$ cat config.mk
export PLATFORM = ihp-sg13g2
export DESIGN_NAME = carpool_merge_ctrl
export DESIGN_NICKNAME = d
export VERILOG_FILES = /design/src/rtl/carpool_merge_ctrl.sv
export SDC_FILE = /design/constraint.sdc
export NUM_CORES = 1
export LEC_CHECK = 0
export ABC_AREA = 1
export BUFFER_PORTS_ARGS = -buffer_cell sg13g2_buf_4
export CORE_ASPECT_RATIO = 1.75
export CORE_UTILIZATION = 35
export CTS_BUF_LIST = sg13g2_buf_4 sg13g2_buf_8 sg13g2_buf_16
export DETAILED_ROUTE_END_ITERATION = 6
export GPL_TIMING_DRIVEN = 0
export PLACE_DENSITY = 0.72
export RECOVER_POWER = 100
export SLEW_MARGIN = 20
export SYNTH_ARGS = -nofsm -noshare
export SYNTH_HDL_FRONTEND = slang
export SYNTH_SLANG_ARGS = --single-unit
$ cat constraint.sdc
create_clock -name clk -period 2.14 [get_ports clk]
set_clock_uncertainty 0.1 [all_clocks]
set_input_delay 0.214 -clock clk [delete_from_list [all_inputs] [get_ports clk]]
set_output_delay 0.214 -clock clk [all_outputs]
set_load 0.02 [all_outputs]
$ cat src/rtl/carpool_merge_ctrl.sv
// carpool_merge_ctrl: merge-window scheduler; in_* collect one flit per port, m_* drive/return the merge comparator, out_* issue survivors, merge_cnt counts killed flits
module carpool_merge_ctrl #(
    parameter int NUM_PORT = 5,
    parameter int SRC_W    = 5,
    parameter int ADDR_W   = 32,
    parameter int DST_W    = 4,
    parameter int FID_W    = 3,
    parameter int WINDOW   = 2,
    parameter int CNT_W    = 16
) (
    input  logic                       clk,
    input  logic                       reset,
    input  logic [NUM_PORT-1:0]        in_valid,
    output logic [NUM_PORT-1:0]        in_ready,
    input  logic [NUM_PORT*SRC_W-1:0]  in_src,
    input  logic [NUM_PORT*ADDR_W-1:0] in_addr,
    input  logic [NUM_PORT*DST_W-1:0]  in_dst,
    input  logic [NUM_PORT*FID_W-1:0]  in_fid,
    output logic [NUM_PORT-1:0]        m_hs,
    output logic [NUM_PORT*SRC_W-1:0]  m_src,
    output logic [NUM_PORT*ADDR_W-1:0] m_addr,
    output logic [NUM_PORT*DST_W-1:0]  m_dst,
    output logic [NUM_PORT*FID_W-1:0]  m_fid,
    input  logic [NUM_PORT-1:0]        m_kill,
    input  logic [NUM_PORT*SRC_W-1:0]  m_src_new,
    output logic [NUM_PORT-1:0]        out_valid,
    input  logic [NUM_PORT-1:0]        out_ready,
    output logic [NUM_PORT*SRC_W-1:0]  out_src,
    output logic [NUM_PORT*ADDR_W-1:0] out_addr,
    output logic [NUM_PORT*DST_W-1:0]  out_dst,
    output logic [NUM_PORT*FID_W-1:0]  out_fid,
    output logic [CNT_W-1:0]           merge_cnt
);
    localparam int CW = WINDOW > 0 ? $clog2(WINDOW + 1) : 1;
    localparam int KW = $clog2(NUM_PORT + 1);
    typedef enum logic [1:0] {IDLE, COLLECT, MERGE, ISSUE} state_t;
    state_t state, state_nx;
    logic [NUM_PORT-1:0] slot_v, slot_nx, acc, kill;
    logic [CW-1:0] cnt, cnt_nx;
    logic [KW-1:0] kcnt;
    logic [CNT_W:0] msum;
    logic [NUM_PORT*SRC_W-1:0] src_q;
    logic [NUM_PORT*ADDR_W-1:0] addr_q;
    logic [NUM_PORT*DST_W-1:0] dst_q;
    logic [NUM_PORT*FID_W-1:0] fid_q;
    logic open;
    assign open = state == IDLE || state == COLLECT;
    assign in_ready = {NUM_PORT{~reset & open}} & ~slot_v;
    assign acc = in_valid & in_ready;
    assign kill = m_kill & slot_v;
    assign m_hs = (!reset && state == MERGE) ? slot_v : '0;
    assign out_valid = (!reset && state == ISSUE) ? slot_v : '0;
    assign {m_src, out_src} = {src_q, src_q};
    assign {m_addr, out_addr} = {addr_q, addr_q};
    assign {m_dst, out_dst} = {dst_q, dst_q};
    assign {m_fid, out_fid} = {fid_q, fid_q};
    assign msum = {1'b0, merge_cnt} + (CNT_W + 1)'(kcnt);
    always_comb begin
        kcnt = '0;
        for (int i = 0; i < NUM_PORT; i++) kcnt = kcnt + KW'(kill[i]);
    end
    always_comb begin
        state_nx = state;
        cnt_nx = cnt;
        slot_nx = slot_v;
        case (state)
            IDLE: begin
                slot_nx = slot_v | acc;
                cnt_nx = CW'(WINDOW);
                state_nx = !(|acc) ? IDLE : (&slot_nx || WINDOW == 0) ? MERGE : COLLECT;
            end
            COLLECT: begin
                slot_nx = slot_v | acc;
                cnt_nx = cnt - CW'(1);
                state_nx = (cnt == CW'(1) || &slot_nx) ? MERGE : COLLECT;
            end
            MERGE: begin
                slot_nx = slot_v & ~m_kill;
                state_nx = ISSUE;
            end
            default: begin
                slot_nx = slot_v & ~out_ready;
                state_nx = |slot_nx ? ISSUE : IDLE;
            end
        endcase
    end
    always_ff @(posedge clk) begin
        if (reset) begin
            state <= IDLE;
            slot_v <= '0;
            cnt <= '0;
            merge_cnt <= '0;
        end else begin
            state <= state_nx;
            slot_v <= slot_nx;
            cnt <= cnt_nx;
            if (state == MERGE) merge_cnt <= msum[CNT_W] ? '1 : msum[CNT_W-1:0];
        end
    end
    always_ff @(posedge clk) begin
        for (int i = 0; i < NUM_PORT; i++) begin
            if (acc[i]) begin
                src_q[i*SRC_W +: SRC_W] <= in_src[i*SRC_W +: SRC_W];
                addr_q[i*ADDR_W +: ADDR_W] <= in_addr[i*ADDR_W +: ADDR_W];
                dst_q[i*DST_W +: DST_W] <= in_dst[i*DST_W +: DST_W];
                fid_q[i*FID_W +: FID_W] <= in_fid[i*FID_W +: FID_W];
            end else if (state == MERGE && slot_v[i] && !m_kill[i]) begin
                src_q[i*SRC_W +: SRC_W] <= m_src_new[i*SRC_W +: SRC_W];
            end
        end
    end
endmodule

==> impl_metrics.yaml, run 1 <==
global_route:
  grt_max_degree: 9
  use_metal4_pct: 0.113
  grt_pass1_wl_um: 93000
  grt_antenna_before_repair: 0
  metal2_usage_pct: 26.1
  grt.busiest_layer: "Metal2"
  grt_remaining_overflow: 0
  grt_pass1_vias: 10479
  use_metal3_pct: 19.3
  grtUsageTotal_pct: 11.2
cells_and_area:
  drive_above_1_share_pct: 17.4
  nets: 2371
  layout_common_cells: "buf_1, buf_4, tiehi, dfrbpq_1, mux2_1"
  n_fill_cell: 3144
  final_cells: 2109
  diodes: 0
  regArea_mm2: 0.0120
  final_common_cell: "buf_1"
  syn2layout_area_growth_pct: 58.6
  multiInputGateArea_mm2: 0.00605
yosys:
  ys_types: 29
  synthFlopType: "dfrbpq_1"
  yosysWarnings: 1
  syn_area_per_cell_um2: 19.8
  postSynthCellCount: 1020
  syn_area_mm2: 0.0202
  synth_top_area_cell: "dfrbpq_1"
  synth_top_area_share_pct: 59.3
  ys_ff_latch: 245
  synth_area_leaders: "dfrbpq_1, mux2_1, buf_1"
  ys_seq_area_share_pct: 59.3
detailed_routing:
  ant_nets: 0
  wl_per_cell_um: 31.8
  vias_per_cell: 4.83
  wl_metal2_um: 33300
  routed_wl_um: 67100
  drtIter0Drc: 452
  drc: 0
  vias: 10191
  wl_metal3_um: 33000
  drt-pass1-iter-count: 4
  wl_metal4_um: 760
clocking:
  ctsHtreeMaxLevel: 3
  cts_tree: "built"
  clock_latency_ns: 0.26
  clk_pin_slew_ns: 0.03
  cts-root-buf: "buf_16"
  clock_sinks: 245
  cts_max_path_buffers: 3
  cts_made_buffers: 40
critical_path:
  slowest_delay_ns: 0.20
  crit_buf_inv: 5
  critPathMaxFanout: 8
  timing.rr.end: "merge_cnt[11]"
  path_common_cell: "nand3_1"
  start_kind: "flip-flop"
  path_class: "flip-flop to flip-flop"
  crit_path_end_kind: "flip-flop"
  cp_top_family: "simple AND/OR/NAND/NOR gates"
  rrSetupSlack_ns: 0.10
  r2r_start: "slot_v[0]"
  path_cells: "buf_16 > nand2_1 > nand2b_1 > nand3_1 > and2_2 > xnor2_1 > xnor2_1 > nand2_2 > nand3_1 > nand2_1 > inv_2 > nand2_2 > inv_2 > nand3_1 > buf_4 > buf_8 > a21oi_2"
  r2r_cells: 17
  crit_slowest_cell: "dfrbpq_2"
  crit_required_ns: 2.17
  worstPathArrival_ns: 2.07
floorplanning:
  core_area_mm2: 0.0569
  die_h_um: 353
  nWellTaps: 0
  start_util_pct: 35.5
  dieArea_mm2: 0.0765
  num_rows: 83
  io_pins: 733
  die_w_um: 217
timing:
  drv_fanout: 0
  post-route-min-period_ns: 2.04
  rsz0062_at_grt: "true"
  tightestPinTransition_ns: 0.283
  setup_viol: 0
  slew_headroom_pct: 88.7
  finalHoldViolCount: 0
  drv_slew: 0
  max_freq_mhz: 491
  finalCritPeriodShare_pct: 95.2
hold_path:
  min_from: "in_addr[89]"
  hold_class: "input pin to flip-flop"
  min_to: "m_addr[89]"
  hold-path-cell-count: 2
power_and_ir_drop:
  pwr-share-clk_pct: 26.4
  combPwrFrac_pct: 24.2
  irDropWorstVdd_v: 0.00893
  seq_power_share_pct: 49.4
  p_sw_share_pct: 26.2
  p_leak_uw: 1.79
  powerDensity_mw_per_mm2: 500
  finalPower_uw: 16000
  p_sw_uw: 4200
  p_int_uw: 11800
run_status:
  status: "finished, final reports clean"
place:
  gp_congestion: 0.652
  hpwl_um: 57600
  port_buffers: 730
  dp_cells: 2025
job:
  maxCapViolCount: 0
-- sequential cells by signal, summed over array words and instances (netlist names) --
name	count
m_fid	15
m_src	25
slot_v	5
state	2
m_addr	160
merge_cnt	16
cnt	2
m_dst	20
-- repair_timing --
item                                    in CTS  in global routing
endpoints found under the setup margin      34                 43
resized for setup                            6                 18
pin swaps                                    1                  7
setup buffers                                0                 16
hold endpoints to repair                     2                 27
hold buffers                                 1                 27
-- kinds of logic (layout without fill, tap and decap cells) --
| logic type | count (synthesis) | count (layout) | synth area share (%) |
|---|---|---|---|
| DFF | 245 | 245 | 59.3 |
| AOI/OAI and AO/OA | 99 | 99 | 4.70 |
| muxes | 195 | 195 | 17.5 |
| xor gates and xnor gates | 12 | 12 | 0.861 |
| and+or+nand+nor | 162 | 162 | 6.66 |
| buffers and inverters | 306 | 1151 | 10.9 |
| other | 1 | 245 | 0.0359 |
-- per-layer routing --
metal | vias to the layer above | part of all wire [%]
Metal2 | 4745 | 50
Metal1 | 5337 | -
Metal5 | - | 0.086
Metal3 | 105 | 49
Metal4 | 4 | 1.1
-- power by group through the flow --
stage / clock network (uW) / logic [uW] / registers (uW)
6_report: 4230 / 3890 / 7930
5_1_grt: 4440 / 4140 / 8020
4_1_cts: 4270 / 5060 / 7990
3_5_place_dp: 0 / 5030 / 8030
3_3_place_gp: 0 / 4960 / 7990
2_1_floorplan: 0 / 1700 / 8290
-- cell usage after synthesis, types with 3 or more instances --
cell	count
nand2b_1	9
a22oi_1	5
buf_1	256
nor3_1	3
dfrbpq_1	245
nor2b_2	3
nand3b_1	3
nand2_1	32
a21oi_2	6
inv_1	42
o21ai_1	63
nor2_1	62
nand2_2	7
mux2_1	195
xnor2_1	4
a21oi_1	23
buf_2	4
xor2_1	8
nand4_1	3
nand3_1	35
-- worst max path at each step --
stage / startpoint / end / slack [ns] / cells after the start
after CTS: slot_v[2] / merge_cnt[10] / 0.01 / 17
after detailed placement: reset / m_addr[0] / -0.42 / 13
after global routing: slot_v[0] / merge_cnt[10] / -0.03 / 17
final: slot_v[0] / merge_cnt[11] / 0.10 / 17
after floorplan: slot_v[0] / merge_cnt[11] / 0.42 / 13
after global placement: reset / state[0] / 0.03 / 13
-- final cells by class --
class / count / area share (%)
plain buffers: 261 / 6.12
tie cells: 245 / 5.55
inverters: 43 / 0.758
repair buffers: 805 / 25.4
clock buffers: 42 / 5.87
flip-flops and latches: 245 / 37.4
multi-input cells: 468 / 18.9
-- stage by stage --
step | hold WS [ns] | instance area [um^2] | TNS (ns) | setup slack (ns) | utilization, %
3_5_place_dp | 0.216 | 32800 | -14.01 | -0.417 | 57.6
4_1_cts | 0.00385 | 34700 | 0 | 0.0135 | 61.0
2_1_floorplan | 0.200 | 22000 | 0 | 0.422 | -
5_1_grt | 0.00000167 | 32100 | -0.111 | -0.0276 | 56.3
6_report | 0.0388 | 32100 | 0 | 0.103 | 56.3
3_3_place_gp | 0.204 | 32600 | 0 | 0.0327 | 57.3
(Power assumes the default switching activity.)
==> inputs of run 2 (changes only) <==
--- a/config.mk
+++ b/config.mk
@@ -8,11 +8,11 @@
 export ABC_AREA = 1
 export BUFFER_PORTS_ARGS = -buffer_cell sg13g2_buf_4
 export CORE_ASPECT_RATIO = 1.75
-export CORE_UTILIZATION = 35
+export CORE_UTILIZATION = 46
 export CTS_BUF_LIST = sg13g2_buf_4 sg13g2_buf_8 sg13g2_buf_16
 export DETAILED_ROUTE_END_ITERATION = 6
 export GPL_TIMING_DRIVEN = 0
-export PLACE_DENSITY = 0.72
+export PLACE_DENSITY = 0.89
 export RECOVER_POWER = 100
 export SLEW_MARGIN = 20
 export SYNTH_ARGS = -nofsm -noshare
==> constraint.sdc (replaced) <==
create_clock -name clk -period 2.14 [get_ports clk]
set_clock_uncertainty 0.1 [all_clocks]
set_input_delay 0.214 -clock clk [delete_from_list [all_inputs] [get_ports clk]]
set_output_delay 0.214 -clock clk [all_outputs]
set_load 0.01 [all_outputs]
==> impl_metrics.yaml, run 2 (synthesis results as in run 1) <==
timing:
  max_freq_mhz: 473
  finalHoldViolCount: 0
  setup_viol: 0
  drv_slew: 0
  tightestPinTransition_ns: 0.376
  slew_headroom_pct: 85.0
  post-route-min-period_ns: 2.11
  finalCritPeriodShare_pct: 98.8
  drv_fanout: 0
clocking:
  cts-root-buf: "buf_8"
  cts_made_buffers: 40
  clock_sinks: 245
  cts_max_path_buffers: 3
  clk_pin_slew_ns: 0.03
  cts_tree: "built"
  clock_latency_ns: 0.29
  ctsHtreeMaxLevel: 3
job:
  maxCapViolCount: 0
floorplanning:
  io_pins: 733
  die_h_um: 312
  dieArea_mm2: 0.0604
  nWellTaps: 0
  start_util_pct: 46.4
  die_w_um: 194
  core_area_mm2: 0.0436
  num_rows: 73
power_and_ir_drop:
  powerDensity_mw_per_mm2: 459
  p_int_uw: 11900
  p_leak_uw: 0.908
  irDropWorstVdd_v: 0.00750
  combPwrFrac_pct: 25.1
  finalPower_uw: 16200
  seq_power_share_pct: 50.0
  p_sw_uw: 4220
  p_sw_share_pct: 26.1
  pwr-share-clk_pct: 24.9
global_route:
  grt_pass1_vias: 12596
  grt_pass1_wl_um: 124000
  grt_remaining_overflow: 0
  grt_antenna_before_repair: 0
  grt_max_degree: 9
  grtUsageTotal_pct: 19.3
critical_path:
  crit_path_end_kind: "flip-flop"
  start_kind: "flip-flop"
  r2r_cells: 15
  path_class: "flip-flop to flip-flop"
  crit_required_ns: 2.18
  worstPathArrival_ns: 2.16
  critPathMaxFanout: 7
cells_and_area:
  utilization_pct: 80.8
  largest_reg_flops: 160
  multiInputGateArea_mm2: 0.00603
  final_common_cell: "buf_1"
  n_fill_cell: 1417
  drive_above_1_share_pct: 15.3
  diodes: 0
  layout_common_cells: "buf_1, buf_4, dfrbpq_1, tiehi, mux2_1"
  syn2layout_area_growth_pct: 74.1
  nets: 2515
  regArea_mm2: 0.0120
run_status:
  status: "finished, final reports clean"
hold_path:
  hold-path-cell-count: 2
  hold_class: "input pin to flip-flop"
detailed_routing:
  drtIter0Drc: 1326
  ant_nets: 0
  vias_per_cell: 5.98
  wl_per_cell_um: 42.9
  drc: 0
  vias: 13475
  drt-pass1-iter-count: 5
  routed_wl_um: 96600
place:
  gp_congestion: 0.595
  hpwl_um: 60800
  port_buffers: 730
==> run 2: cell types whose count changed in the layout (fill, tap and decap cells not counted), sizes merged <==
cell / previous run / this run
buf: 1080 / 923
dlygate4sd3: 28 / 174
dlygate4sd2: 0 / 155
==> run 2: area by class of cell <==
class	instances	area share [%]
Buffer	262	5.56
Multi-Input combinational cell	468	17.1
Timing Repair Buffer	948	32.7
Tie cell	245	5.05
Clock buffer	42	4.79
Sequential cell	245	34.1
Inverter	43	0.685
==> run 2: power groups by stage <==
stage | registers [uW] | logic [uW] | clock network (uW)
after floorplan | 7940 | 1360 | 0
after global placement | 7970 | 4260 | 0
after detailed placement | 8020 | 4370 | 0
after CTS | 8010 | 4650 | 3880
after global routing | 8130 | 4230 | 4130
final | 8080 | 4050 | 4020
==> run 2: per-layer routing <==
layer,global-route usage (%),wire [um],vias up
Metal1,-,-,5603
Metal2,50.5,48000,6854
Metal3,26.6,38500,1013
Metal4,2.40,9950,5
Metal5,0,46,-
==> run 2: worst paths after layout <==
kind,from,end,slack (ns)
min,in_addr[104],m_addr[104],0.02
max,slot_v[2],merge_cnt[12],0.03
max reg2reg,slot_v[2],merge_cnt[12],0.03
min reg2reg,m_src[21],m_src[21],0.22
==> run 2: what timing repair did <==
| action | 4_1_cts | 5_1_grt |
|---|---|---|
| cloned | 0 | 0 |
| pin swaps | 0 | 6 |
| hold endpoints to repair | 162 | 13 |
| setup buffers | 0 | 13 |
| hold buffers | 161 | 13 |
| endpoints found under the setup margin | 34 | 43 |
| resized for setup | 7 | 13 |
==> run 2: critical path: stages (launching register included) <==
cell and delay [ns]:
dfrbpq_1 0.17, buf_4 0.11, nand2_2 0.09, inv_1 0.07, nand3_1 0.13, buf_1 0.11, nand2_2 0.04, nor2_1 0.05
a21oi_2 0.09, xnor2_1 0.13, nand2_2 0.08, nand3_1 0.08, nand3_1 0.29, nor2b_2 0.16, nand3_1 0.13, a21oi_1 0.15
==> run 2: stage by stage <==
step / setup slack (ns) / hold slack [ns] / instances / TNS [ns] / area [um^2]
floorplan: 0.428 / 0.200 / 1264 / 0 / 22000
CTS: 0.0308 / 0.0000734 / 2227 / 0 / 37100
detailed placement: -0.270 / 0.211 / 2025 / -7.28 / 32800
finish: 0.0266 / 0.0232 / 2253 / 0 / 35200
global route: -0.0823 / -0.0107 / 2253 / -0.739 / 35200
global placement: -0.0252 / 0.202 / 1994 / -0.0252 / 32600
==> inputs of run 3 (changes only) <==
--- a/config.mk
+++ b/config.mk
@@ -12,6 +12,7 @@
 export CTS_BUF_LIST = sg13g2_buf_4 sg13g2_buf_8 sg13g2_buf_16
 export DETAILED_ROUTE_END_ITERATION = 6
 export GPL_TIMING_DRIVEN = 0
+export MAX_ROUTING_LAYER = Metal4
 export PLACE_DENSITY = 0.89
 export RECOVER_POWER = 100
 export SLEW_MARGIN = 20
==> constraint.sdc (replaced) <==
create_clock -name clk -period 2.35 [get_ports clk]
set_clock_uncertainty 0.1 [all_clocks]
set_input_delay 0.235 -clock clk [delete_from_list [all_inputs] [get_ports clk]]
set_output_delay 0.235 -clock clk [all_outputs]
set_load 0.01 [all_outputs]
==> impl_metrics.yaml, run 3 (synthesis results as in run 1) <==
run_status:
  status: "finished, final reports clean"
timing:
  drv_fanout: 0
  finalCritPeriodShare_pct: 96.7
  hold_slack_ns: 0.0326
  setup_viol: 0
  finalHoldViolCount: 0
  tightestPinTransition_ns: 0.320
  max_freq_mhz: 440
  setup_tns_ns: 0
  drv_slew: 0
  post-route-min-period_ns: 2.27
  fin_ws_ns: 0.0770
  slew_headroom_pct: 87.2
  rsz0062_at_grt: "true"
clocking:
  cts_made_buffers: 40
  cts_max_path_buffers: 3
  clock_latency_ns: 0.29
  clk_pin_slew_ns: 0.03
  cts-root-buf: "buf_8"
  clock_sinks: 245
  cts_tree: "built"
  postCtsSetupRepairBufs: 0
  ctsHtreeMaxLevel: 3
critical_path:
  start_kind: "flip-flop"
  r2r_start: "state[1]"
  critPathMaxFanout: 8
  crit_slowest_cell: "nor2_1"
  crit_required_ns: 2.42
  crit_buf_inv: 5
  slowest_delay_ns: 0.23
  path_cells: "buf_2 > nor2_1 > inv_1 > buf_1 > nor2_1 > nand2_1 > buf_1 > inv_1 > nor2_1 > nor3_1 > and2_1 > a21oi_1 > a221oi_1 > nor2_1"
  path_common_cell: "nor2_1"
  worstPathArrival_ns: 2.34
  path_class: "flip-flop to flip-flop"
  rrSetupSlack_ns: 0.08
  critical_path.startpoint: "state[1]"
  cp_top_family: "simple AND/OR/NAND/NOR gates"
  crit_path_end_kind: "flip-flop"
power_and_ir_drop:
  p_int_uw: 11500
  finalPower_uw: 15100
  irDropWorstVdd_v: 0.00981
  powerDensity_mw_per_mm2: 430
  p_leak_uw: 0.936
  p_sw_uw: 3580
  combPwrFrac_pct: 27.8
  seq_power_share_pct: 48.5
  pwr-share-clk_pct: 23.7
  p_sw_share_pct: 23.7
global_route:
  grtUsageTotal_pct: 21.9
  grt_pass1_wl_um: 104000
  grt_remaining_overflow: 0
  grt_pass1_vias: 11182
  grt_antenna_before_repair: 0
  grt_max_degree: 9
floorplanning:
  nWellTaps: 0
  start_util_pct: 46.4
  io_pins: 733
  die_h_um: 312
  core_area_mm2: 0.0436
  die_w_um: 194
  dieArea_mm2: 0.0604
  num_rows: 73
detailed_routing:
  wl_per_cell_um: 38.1
  vias_per_cell: 5.41
  drc: 0
  vias: 11397
  routed_wl_um: 80200
  ant_nets: 0
  drt-pass1-iter-count: 5
  drtIter0Drc: 847
cells_and_area:
  final_common_cell: "buf_4"
  n_fill_cell: 1465
  largest_reg_flops: 160
  diodes: 0
  nets: 2368
  drive_above_1_share_pct: 38.1
  syn2layout_area_growth_pct: 73.8
  layout_common_cells: "buf_4, buf_1, dfrbpq_1, tiehi, mux2_1"
  fin_area_mm2: 0.0352
place:
  port_buffers: 730
  dp_slack_ns: -0.0814
  hpwl_um: 60800
  gp_congestion: 0.749
  place_area_mm2: 0.0328
job:
  maxCapViolCount: 0
hold_path:
  min_from: "in_addr[34]"
  hold_class: "input pin to flip-flop"
-- run 3: changes by cell type in the layout (fill, tap and decap cells not counted) --
cell,delta
dlygate4sd2_1,-155
buf_8,-1
inv_1,+2
nand2_2,-3
nor2_2,-2
dlygate4sd3_1,-135
buf_2,-2
buf_1,-322
buf_4,+468
inv_2,-2
nand2_1,+3
nor2_1,+2
-- run 3: layout make-up --
cell class	count	area, um^2	share of cell area (%)
sequential	245	12000	34.1
buffer	263	1970	5.60
clock buffer	42	1690	4.80
timing repair buffer	800	11500	32.6
multi-input combinational	468	6010	17.1
tie	245	1780	5.06
inverter	43	238	0.676
-- run 3: path summary, 6_finish.rpt --
check,end,cells past startpoint
setup / recovery,state[0],14
hold / removal,m_addr[34],2
setup reg to reg,state[0],14
hold reg to reg,m_src[21],2
-- run 3: what timing repair did --
item	in CTS	in global routing
endpoints found under the setup margin	0	24
hold endpoints to repair	6	34
hold buffers	5	34
gates resized for setup	0	5
-- run 3: layer usage --
metal | part of all wire, % | wire [um] | track usage [%] | up-vias
Metal1 | - | - | - | 5325
Metal2 | 53 | 42500 | 41.1 | 5609
Metal3 | 41 | 33100 | 23.1 | 463
Metal4 | 5.8 | 4650 | 1.29 | 0
Metal5 | 0 | 0 | - | -
-- run 3: through the flow --
| step | util [%] | instances |
|---|---|---|
| floorplan | - | 1264 |
| global placement | 74.8 | 1994 |
| detailed placement | 75.3 | 2025 |
| CTS | 79.4 | 2072 |
| global route | 80.7 | 2106 |
| finish | 80.7 | 2106 |
-- run 3: power groups by stage --
stage	Clock, uW	Combinational, uW	Sequential [uW]
after floorplan	0	1240	7230
after global placement	0	3880	7260
after detailed placement	0	3980	7310
after CTS	3540	4050	7300
after global routing	3720	4380	7400
final	3580	4190	7330
-- run 3: worst register-to-register path, stage delays in order, from the launching register on --
cell	delay, ns
dfrbpq_1	0.16
buf_2	0.11
nor2_1	0.11
inv_1	0.08
buf_1	0.19
nor2_1	0.23
nand2_1	0.10
buf_1	0.16
inv_1	0.19
nor2_1	0.09
nor3_1	0.14
and2_1	0.15
a21oi_1	0.08
a221oi_1	0.19
nor2_1	0.06
